File: src/rtl/rv_int_pipe.sv
// rv_int_pipe -- three-stage in-order RV32I/RV64I integer pipeline.
//
// Stages:
//   S1  decode and operand read (register file and, optionally, bypass)
//   S2  holds operands and ALU opcode; ALU result is combinational
//   S3  registered result drives the writeback outputs; the register file
//       is written on the edge that ends S3
//
// Supported: ADD SUB SLL SLT SLTU XOR SRL SRA OR AND,
//            ADDI SLTI SLTIU XORI ORI ANDI SLLI SRLI SRAI, LUI.
// Anything else, or a used register index >= NREGS, is illegal.
//
// Compile-time option:
//   RV_FWD_EN  defined   -> S1 operands bypass from the S2 ALU output
//                           (priority) or the S3 result; never stalls.
//              undefined -> RAW hazards against S2/S3 interlock S1.
//
// Parameters:
//   XLEN   datapath width, 32 or 64
//   NREGS  architectural registers, 16 or 32
//
// Ports:
//   clk, rst        clock, synchronous active-high reset
//   instr_valid     an instruction is offered
//   instr           instruction word
//   instr_ready     pipeline accepts instr this cycle
//   wb_valid        a legal result is in writeback this cycle
//   wb_rd, wb_data  writeback register index and value
//   flags           {Z,N,C,V} of the most recent legal instruction
//   illegal         one-cycle pulse when an illegal instruction is in S3
//   dbg_raddr       debug register-file read address
//   dbg_rdata       combinational register-file read (not bypassed)
//
// Handshake: an instruction transfers on a rising edge where
// instr_valid && instr_ready. instr_ready depends only on rst and on the
// S1/S2/S3 state, never on instr_valid. There is no output backpressure.

module rv_int_pipe #(
    parameter int unsigned XLEN  = 32,
    parameter int unsigned NREGS = 32
) (
    input  logic            clk,
    input  logic            rst,
    input  logic            instr_valid,
    input  logic [31:0]     instr,
    output logic            instr_ready,
    output logic            wb_valid,
    output logic [4:0]      wb_rd,
    output logic [XLEN-1:0] wb_data,
    output logic [3:0]      flags,
    output logic            illegal,
    input  logic [4:0]      dbg_raddr,
    output logic [XLEN-1:0] dbg_rdata
);

    localparam int unsigned SHW    = $clog2(XLEN);
    localparam int unsigned RW     = $clog2(NREGS);
    localparam logic [5:0]  NREGS6 = 6'(NREGS);

    localparam logic [6:0] OPC_OP    = 7'b0110011;
    localparam logic [6:0] OPC_OPIMM = 7'b0010011;
    localparam logic [6:0] OPC_LUI   = 7'b0110111;
    localparam logic [6:0] F7_ZERO   = 7'b0000000;
    localparam logic [6:0] F7_ALT    = 7'b0100000;

    typedef enum logic [3:0] {
        ALU_ADD, ALU_SUB, ALU_SLL, ALU_SLT, ALU_SLTU,
        ALU_XOR, ALU_SRL, ALU_SRA, ALU_OR, ALU_AND, ALU_LUI
    } alu_op_e;

    // ------------------------------------------------------------------
    // State
    // ------------------------------------------------------------------
    logic            s1_valid_q, s1_valid_d;
    logic [31:0]     s1_instr_q, s1_instr_d;

    logic            s2_valid_q, s2_valid_d;
    logic            s2_legal_q, s2_legal_d;
    alu_op_e         s2_op_q,    s2_op_d;
    logic [4:0]      s2_rd_q,    s2_rd_d;
    logic [XLEN-1:0] s2_a_q,     s2_a_d;
    logic [XLEN-1:0] s2_b_q,     s2_b_d;

    logic            s3_valid_q,   s3_valid_d;
    logic            s3_illegal_q, s3_illegal_d;
    logic [4:0]      s3_rd_q,      s3_rd_d;
    logic [XLEN-1:0] s3_data_q,    s3_data_d;

    logic [3:0]      flags_q, flags_d;
    logic [XLEN-1:0] regs_q [NREGS];
    logic [XLEN-1:0] regs_d [NREGS];

    // Register-file read; x0 and out-of-range indices read as zero.
    function automatic logic [XLEN-1:0] rf_read(input logic [4:0] idx);
        if (idx == 5'd0 || {1'b0, idx} >= NREGS6) begin
            return '0;
        end
        return regs_q[idx[RW-1:0]];
    endfunction

    // ------------------------------------------------------------------
    // S1 decode
    // ------------------------------------------------------------------
    logic [6:0] opcode;
    logic [2:0] f3;
    logic [6:0] f7;
    logic [5:0] f6;
    logic [4:0] rd, rs1, rs2;
    logic       dec_legal, uses_rs1, uses_rs2, use_imm, shamt_ok;
    alu_op_e    dec_op;
    logic [XLEN-1:0] i_imm, lui_imm;

    assign opcode = s1_instr_q[6:0];
    assign rd     = s1_instr_q[11:7];
    assign f3     = s1_instr_q[14:12];
    assign rs1    = s1_instr_q[19:15];
    assign rs2    = s1_instr_q[24:20];
    assign f7     = s1_instr_q[31:25];
    assign f6     = s1_instr_q[31:26];

    always_comb begin
        dec_legal = 1'b0;
        dec_op    = ALU_ADD;
        uses_rs1  = 1'b0;
        uses_rs2  = 1'b0;
        use_imm   = 1'b0;
        // On RV32 instr[25] would be shamt bit 5, which does not exist.
        shamt_ok  = (XLEN == 64) || !s1_instr_q[25];

        case (opcode)
            OPC_OP: begin
                uses_rs1 = 1'b1;
                uses_rs2 = 1'b1;
                case (f3)
                    3'b000: begin
                        if (f7 == F7_ZERO) begin
                            dec_legal = 1'b1; dec_op = ALU_ADD;
                        end else if (f7 == F7_ALT) begin
                            dec_legal = 1'b1; dec_op = ALU_SUB;
                        end
                    end
                    3'b001: begin dec_legal = (f7 == F7_ZERO); dec_op = ALU_SLL;  end
                    3'b010: begin dec_legal = (f7 == F7_ZERO); dec_op = ALU_SLT;  end
                    3'b011: begin dec_legal = (f7 == F7_ZERO); dec_op = ALU_SLTU; end
                    3'b100: begin dec_legal = (f7 == F7_ZERO); dec_op = ALU_XOR;  end
                    3'b101: begin
                        if (f7 == F7_ZERO) begin
                            dec_legal = 1'b1; dec_op = ALU_SRL;
                        end else if (f7 == F7_ALT) begin
                            dec_legal = 1'b1; dec_op = ALU_SRA;
                        end
                    end
                    3'b110: begin dec_legal = (f7 == F7_ZERO); dec_op = ALU_OR;   end
                    default: begin dec_legal = (f7 == F7_ZERO); dec_op = ALU_AND; end
                endcase
            end
            OPC_OPIMM: begin
                uses_rs1 = 1'b1;
                use_imm  = 1'b1;
                case (f3)
                    3'b000: begin dec_legal = 1'b1; dec_op = ALU_ADD;  end
                    3'b010: begin dec_legal = 1'b1; dec_op = ALU_SLT;  end
                    3'b011: begin dec_legal = 1'b1; dec_op = ALU_SLTU; end
                    3'b100: begin dec_legal = 1'b1; dec_op = ALU_XOR;  end
                    3'b110: begin dec_legal = 1'b1; dec_op = ALU_OR;   end
                    3'b111: begin dec_legal = 1'b1; dec_op = ALU_AND;  end
                    3'b001: begin
                        dec_legal = (f6 == 6'b000000) && shamt_ok;
                        dec_op    = ALU_SLL;
                    end
                    default: begin
                        if (f6 == 6'b000000) begin
                            dec_legal = shamt_ok; dec_op = ALU_SRL;
                        end else if (f6 == 6'b010000) begin
                            dec_legal = shamt_ok; dec_op = ALU_SRA;
                        end
                    end
                endcase
            end
            OPC_LUI: begin
                dec_legal = 1'b1;
                dec_op    = ALU_LUI;
            end
            default: ;
        endcase

        // RV-E: any referenced register beyond the file is illegal.
        if ({1'b0, rd} >= NREGS6 ||
            (uses_rs1 && {1'b0, rs1} >= NREGS6) ||
            (uses_rs2 && {1'b0, rs2} >= NREGS6)) begin
            dec_legal = 1'b0;
        end

        i_imm         = {XLEN{s1_instr_q[31]}};
        i_imm[11:0]   = s1_instr_q[31:20];
        lui_imm       = {XLEN{s1_instr_q[31]}};
        lui_imm[31:0] = {s1_instr_q[31:12], 12'h000};
    end

    // ------------------------------------------------------------------
    // S2 ALU
    // ------------------------------------------------------------------
    logic [XLEN-1:0] alu_res;
    logic            alu_c, alu_v;
    logic [XLEN:0]   sum_add, sum_sub;
    logic [SHW-1:0]  shamt;

    assign shamt   = s2_b_q[SHW-1:0];
    assign sum_add = {1'b0, s2_a_q} + {1'b0, s2_b_q};
    assign sum_sub = {1'b0, s2_a_q} + {1'b0, ~s2_b_q} + {{XLEN{1'b0}}, 1'b1};

    always_comb begin
        alu_res = '0;
        alu_c   = 1'b0;
        alu_v   = 1'b0;
        case (s2_op_q)
            ALU_ADD: begin
                alu_res = sum_add[XLEN-1:0];
                alu_c   = sum_add[XLEN];
                alu_v   = (s2_a_q[XLEN-1] == s2_b_q[XLEN-1]) &&
                          (alu_res[XLEN-1] != s2_a_q[XLEN-1]);
            end
            ALU_SUB: begin
                // Carry here is "no borrow".
                alu_res = sum_sub[XLEN-1:0];
                alu_c   = sum_sub[XLEN];
                alu_v   = (s2_a_q[XLEN-1] != s2_b_q[XLEN-1]) &&
                          (alu_res[XLEN-1] != s2_a_q[XLEN-1]);
            end
            ALU_SLL:  alu_res = s2_a_q << shamt;
            ALU_SLT:  alu_res[0] = $signed(s2_a_q) < $signed(s2_b_q);
            ALU_SLTU: alu_res[0] = s2_a_q < s2_b_q;
            ALU_XOR:  alu_res = s2_a_q ^ s2_b_q;
            ALU_SRL:  alu_res = s2_a_q >> shamt;
            ALU_SRA:  alu_res = $signed(s2_a_q) >>> shamt;
            ALU_OR:   alu_res = s2_a_q | s2_b_q;
            ALU_AND:  alu_res = s2_a_q & s2_b_q;
            default:  alu_res = s2_b_q;   // LUI: immediate arrives on b
        endcase
    end

    // ------------------------------------------------------------------
    // S1 operand selection and hazard handling
    // ------------------------------------------------------------------
    logic [XLEN-1:0] rs1_val, rs2_val;
    logic            stall;

`ifdef RV_FWD_EN
    logic s2_src, s3_src;
    assign s2_src = s2_valid_q && s2_legal_q && (s2_rd_q != 5'd0);
    assign s3_src = s3_valid_q && !s3_illegal_q && (s3_rd_q != 5'd0);

    always_comb begin
        rs1_val = rf_read(rs1);
        rs2_val = rf_read(rs2);
        // S3 first, then S2 overrides: the younger result wins.
        if (s3_src && s3_rd_q == rs1) rs1_val = s3_data_q;
        if (s3_src && s3_rd_q == rs2) rs2_val = s3_data_q;
        if (s2_src && s2_rd_q == rs1) rs1_val = alu_res;
        if (s2_src && s2_rd_q == rs2) rs2_val = alu_res;
    end

    assign stall = 1'b0;
`else
    logic s2_dst, s3_dst, rs1_hit, rs2_hit;
    assign s2_dst  = s2_valid_q && (s2_rd_q != 5'd0);
    assign s3_dst  = s3_valid_q && (s3_rd_q != 5'd0);
    assign rs1_hit = uses_rs1 && ((s2_dst && s2_rd_q == rs1) ||
                                  (s3_dst && s3_rd_q == rs1));
    assign rs2_hit = uses_rs2 && ((s2_dst && s2_rd_q == rs2) ||
                                  (s3_dst && s3_rd_q == rs2));

    always_comb begin
        rs1_val = rf_read(rs1);
        rs2_val = rf_read(rs2);
    end

    assign stall = s1_valid_q && dec_legal && (rs1_hit || rs2_hit);
`endif

    assign instr_ready = !rst && !stall;

    // ------------------------------------------------------------------
    // Next-state
    // ------------------------------------------------------------------
    always_comb begin
        // S1: hold while interlocked, otherwise take the offered word.
        s1_valid_d = s1_valid_q;
        s1_instr_d = s1_instr_q;
        if (!stall) begin
            s1_valid_d = instr_valid && instr_ready;
            if (instr_valid && instr_ready) s1_instr_d = instr;
        end

        // S2: a stall inserts a bubble.
        s2_valid_d = s1_valid_q && !stall;
        s2_legal_d = dec_legal;
        s2_op_d    = dec_op;
        s2_rd_d    = rd;
        s2_a_d     = (dec_op == ALU_LUI) ? '0 : rs1_val;
        s2_b_d     = (dec_op == ALU_LUI) ? lui_imm :
                     use_imm             ? i_imm   : rs2_val;

        // S3: illegal entries carry no destination or data.
        s3_valid_d   = s2_valid_q;
        s3_illegal_d = !s2_legal_q;
        s3_rd_d      = (s2_valid_q && s2_legal_q) ? s2_rd_q : 5'd0;
        s3_data_d    = (s2_valid_q && s2_legal_q) ? alu_res : '0;

        flags_d = flags_q;
        if (s2_valid_q && s2_legal_q) begin
            flags_d = {(alu_res == '0), alu_res[XLEN-1], alu_c, alu_v};
        end

        regs_d = regs_q;
        if (s3_valid_q && !s3_illegal_q && s3_rd_q != 5'd0) begin
            regs_d[s3_rd_q[RW-1:0]] = s3_data_q;
        end
    end

    always_ff @(posedge clk) begin
        if (rst) begin
            s1_valid_q   <= 1'b0;
            s1_instr_q   <= '0;
            s2_valid_q   <= 1'b0;
            s2_legal_q   <= 1'b0;
            s2_op_q      <= ALU_ADD;
            s2_rd_q      <= '0;
            s2_a_q       <= '0;
            s2_b_q       <= '0;
            s3_valid_q   <= 1'b0;
            s3_illegal_q <= 1'b0;
            s3_rd_q      <= '0;
            s3_data_q    <= '0;
            flags_q      <= '0;
            for (int i = 0; i < int'(NREGS); i++) regs_q[i] <= '0;
        end else begin
            s1_valid_q   <= s1_valid_d;
            s1_instr_q   <= s1_instr_d;
            s2_valid_q   <= s2_valid_d;
            s2_legal_q   <= s2_legal_d;
            s2_op_q      <= s2_op_d;
            s2_rd_q      <= s2_rd_d;
            s2_a_q       <= s2_a_d;
            s2_b_q       <= s2_b_d;
            s3_valid_q   <= s3_valid_d;
            s3_illegal_q <= s3_illegal_d;
            s3_rd_q      <= s3_rd_d;
            s3_data_q    <= s3_data_d;
            flags_q      <= flags_d;
            regs_q       <= regs_d;
        end
    end

    // ------------------------------------------------------------------
    // Outputs
    // ------------------------------------------------------------------
    assign wb_valid  = s3_valid_q && !s3_illegal_q;
    assign illegal   = s3_valid_q && s3_illegal_q;
    assign wb_rd     = s3_rd_q;
    assign wb_data   = s3_data_q;
    assign flags     = flags_q;
    assign dbg_rdata = rf_read(dbg_raddr);

endmodule
File: config.mk
export PLATFORM = ihp-sg13g2
export DESIGN_NAME = rv_int_pipe
export DESIGN_NICKNAME = d
export VERILOG_FILES = /design/src/rtl/rv_int_pipe.sv
export SDC_FILE = /design/constraint.sdc
export NUM_CORES = 2
export LEC_CHECK = 0
export ABC_AREA = 1
export BUFFER_PORTS_ARGS = -buffer_cell sg13g2_buf_1
export CORE_MARGIN = 17
export CORE_UTILIZATION = 45
export CTS_CLUSTER_DIAMETER = 80
export CTS_CLUSTER_SIZE = 7
export DETAILED_ROUTE_END_ITERATION = 16
export SLEW_MARGIN = 20
export SYNTH_ARGS = -nofsm -noshare
export SYNTH_HDL_FRONTEND = slang
export SYNTH_SLANG_ARGS = --single-unit
File: constraint.sdc
create_clock -name clk -period 6.45 [get_ports clk]
set_clock_uncertainty 0.2 [all_clocks]
set_input_delay 0.3225 -clock clk [delete_from_list [all_inputs] [get_ports clk]]
set_output_delay 0.3225 -clock clk [all_outputs]
set_load 0.03 [all_outputs]
==> metrics.yaml <==
status:
  status: "complete, but fails checks"
  violations: "max-fanout violations"
worst_setup_path:
  cp_max_fo: 8
  worstPathCellList: "buf_1 > nor2_1 > nand2_1 > nor2b_1 > nor2_1 > buf_1 > nand3_1 > a22oi_1"
  cp.buffers_inverters: 2
  worstPathArrival_ns: 4.09
  crit_path_start_kind: "register"
  path_class: "register to register"
  max_stage_delay_ns: 0.79
  end_kind: "register"
  path_delay_family: "simple AND/OR/NAND/NOR gates"
  required_ns: 6.54
  slowest_stage: "nor2_1"
synthesis:
  syn_area_per_cell_um2: 12.5
  synthFlopType: "dfrbpq_1"
  yosys.area_share.simple_pct: 13.9
  synth_top_area_cell: "dfrbpq_1"
  synth_xor_area_share_pct: 0.351
  synthTopCellsByCount: "a21oi_1 (2314), o21ai_1 (2138), buf_1 (1470)"
  ys_seq_area_share_pct: 38.7
  synth-seq-cells: 1143
  yosysTopAreaCellShare_pct: 38.7
  post-synth-top-count-cell: "a21oi_1"
  synthesis.area_um2: 145000
  synth_top_cells_by_area: "dfrbpq_1 (39%), a21oi_1 (15%), o21ai_1 (13%)"
  yosysWarnings: 1
  synth_comb_area_leader: "compound AO/OA/AOI/OAI gates"
  synthCells: 11600
  synth_cell_types: 36
  synth_mux_area_share_pct: 0.201
  synth-compound-area-share_pct: 33.9
clocking:
  htree_levels: 5
  cts_num_sinks: 1143
  cts_setup_buffers: 0
  clockBufferDepth: 4
  clock_latency_ns: 0.47
  cts_repair_resize_count: 0
  cts_tree: "done"
  cts_buffers: 217
  cts-root-buf: "buf_16"
  path_clk_slew_ns: 0.02
  cts_hold_buf: 36
placement:
  hpwlAfterDp_um: 408000
  io_buffers: 115
  gp_congestion: 0.607
  place_area_um2: 153000
sta:
  post-route-period-util_pct: 62.0
  rsz0062_at_grt: "no"
  relSlewSlack_pct: 58.4
  tightest_slew_ns: 1.04
  fin_crit_ns: 4.00
  fmaxAchievable_mhz: 250
  setup_viol: 0
  final_max_slew_viol_count: 0
  tns_ns: 0
  hold_slack_ns: 0.0583
  hold_viol_final: 0
  drv_fanout: 1
cells_and_area:
  multi_input_area_um2: 70000
  fin_area_um2: 164000
  nFillCells: 19000
  area_delta_synth_final_pct: 13.5
  drive_gt1_share_pct: 2.89
  regArea_um2: 56000
  nNetsFinal: 13100
run:
  drv_cap: 0
power_and_ir_drop:
  irDropWorstVdd_uv: 5490
  p_per_area_nw_per_um2: 118
  p_leak_nw: 10400
grt:
  overflow: 0
  grt_max_degree: 17
  grtUsageTotal_pct: 17.7
  grt_pass1_wl_um: 722000
  grt_antenna_before_repair: 8
  grt_pass1_vias: 85300
route:
  first_iter_violations: 10500
  via_count: 94100
  first_pass_iters: 6
  wirelength_um: 516000
  routedWlPerCell_um: 39.4
  drcViolationCount: 0
  vias_per_cell: 7.18
  postRouteAntennaNets: 0
floorplanning:
  dieArea_um2: 361000
  core_region_area_um2: 319000
  die_h_um: 601
  io_pins: 116
  start_util_pct: 45.4
  taps: 0
  die_w_um: 601
  fp-row-count: 149
min_path:
  worstHoldPathType: "register to register"
cell type report:
cell class / instances / area share [%]
diodes: 7 / 0.0232
clock buffers: 227 / 6.25
clock inverters: 12 / 0.0541
inverters: 1256 / 4.19
multi-input cells: 7631 / 42.6
flip-flops and latches: 1143 / 34.1
tie cells: 1143 / 5.05
repair buffers: 1695 / 7.71
cell usage in the layout, fill, tap and decap left out:
master and count:
a21o_1 104, a21oi_1 2314, a21oi_2 4, a221oi_1 226
a22oi_1 373, and2_1 57, and3_1 22, antennanp 7
buf_1 1645, buf_16 226, buf_2 13, buf_4 1
buf_8 1, dfrbpq_1 1143, dlygate4sd3_1 36, inv_1 1235
inv_2 29, inv_4 4, mux2_1 16, nand2_1 763
nand2_2 78, nand2b_1 44, nand2b_2 1, nand3_1 633
nand3b_1 4, nand4_1 74, nor2_1 519, nor2_2 17
nor2b_1 46, nor2b_2 5, nor3_1 119, nor4_1 37
o21ai_1 2138, or2_1 1, or4_1 1, tiehi 1143
xnor2_1 25, xor2_1 10
registers in the layout, indices dropped and copies added (netlist names):
register and cells:
s1_instr_q 32, s2_b_q 32, wb_rd 5, s1_valid_q 1, flags 4, s2_rd_q 5, s2_legal_q 1, s2_a_q 32
s2_valid_q 1, regs_q 992, wb_data 32, s3_valid_q 1, s3_illegal_q 1, s2_op_q 4
through the flow:
| step | std cells | worst slack, ns | power (mW) | util (%) |
|---|---|---|---|---|
| 6_report | 13100 | 2.45 | 19.5 | 51.5 |
| 5_1_grt | 13100 | 2.26 | 19.8 | 51.5 |
| 4_1_cts | 13100 | 2.47 | 19.3 | 51.5 |
| 3_5_place_dp | 12800 | 2.41 | 11.7 | 48.1 |
| 3_3_place_gp | 12800 | 2.38 | 11.7 | 48.1 |
| 2_1_floorplan | 12700 | 3.76 | 11.0 | - |
cell families (layout without fill, tap and decap cells):
group / count (synthesis) / after routing
AO/OA/AOI/OAI: 5159 / 5159
multiplexers: 16 / 16
XOR/XNOR: 35 / 35
flip-flops: 1143 / 1143
buffers and inverters: 2794 / 3190
other: 1 / 1150
AND/OR/NAND/NOR: 2421 / 2421
worst register-to-register path: cells and delay by family, from the launching register on:
family	cells	stage delay, ns
flops	1	0.17
compound gates	1	0.23
buf+inv	2	0.95
simple gates	5	2.28
report_power, final:
| part | switching (mW) | internal, mW | total, mW |
|---|---|---|---|
| combinational | 1.54 | 0.511 | 2.05 |
| clock | 2.58 | 5.12 | 7.70 |
| sequential | 0.0574 | 9.66 | 9.72 |
| total | 4.17 | 15.3 | 19.5 |
final timing paths:
check | from | end | slack [ns] | cells past startpoint
max | s1_instr_q[22] | s2_b_q[24] | 2.45 | 8
min | s2_legal_q | s3_illegal_q | 0.06 | 1
min reg2reg | s2_legal_q | s3_illegal_q | 0.06 | 1
max reg2reg | s1_instr_q[22] | s2_b_q[24] | 2.45 | 8
layer usage:
metal	track usage, %	up-vias	wire, µm
Metal3	28.9	7443	230000
Metal2	38.8	43900	209000
Metal4	3.75	486	70700
Metal5	0.449	-	7010
Metal1	-	42300	-
(Power assumes the default switching activity.)
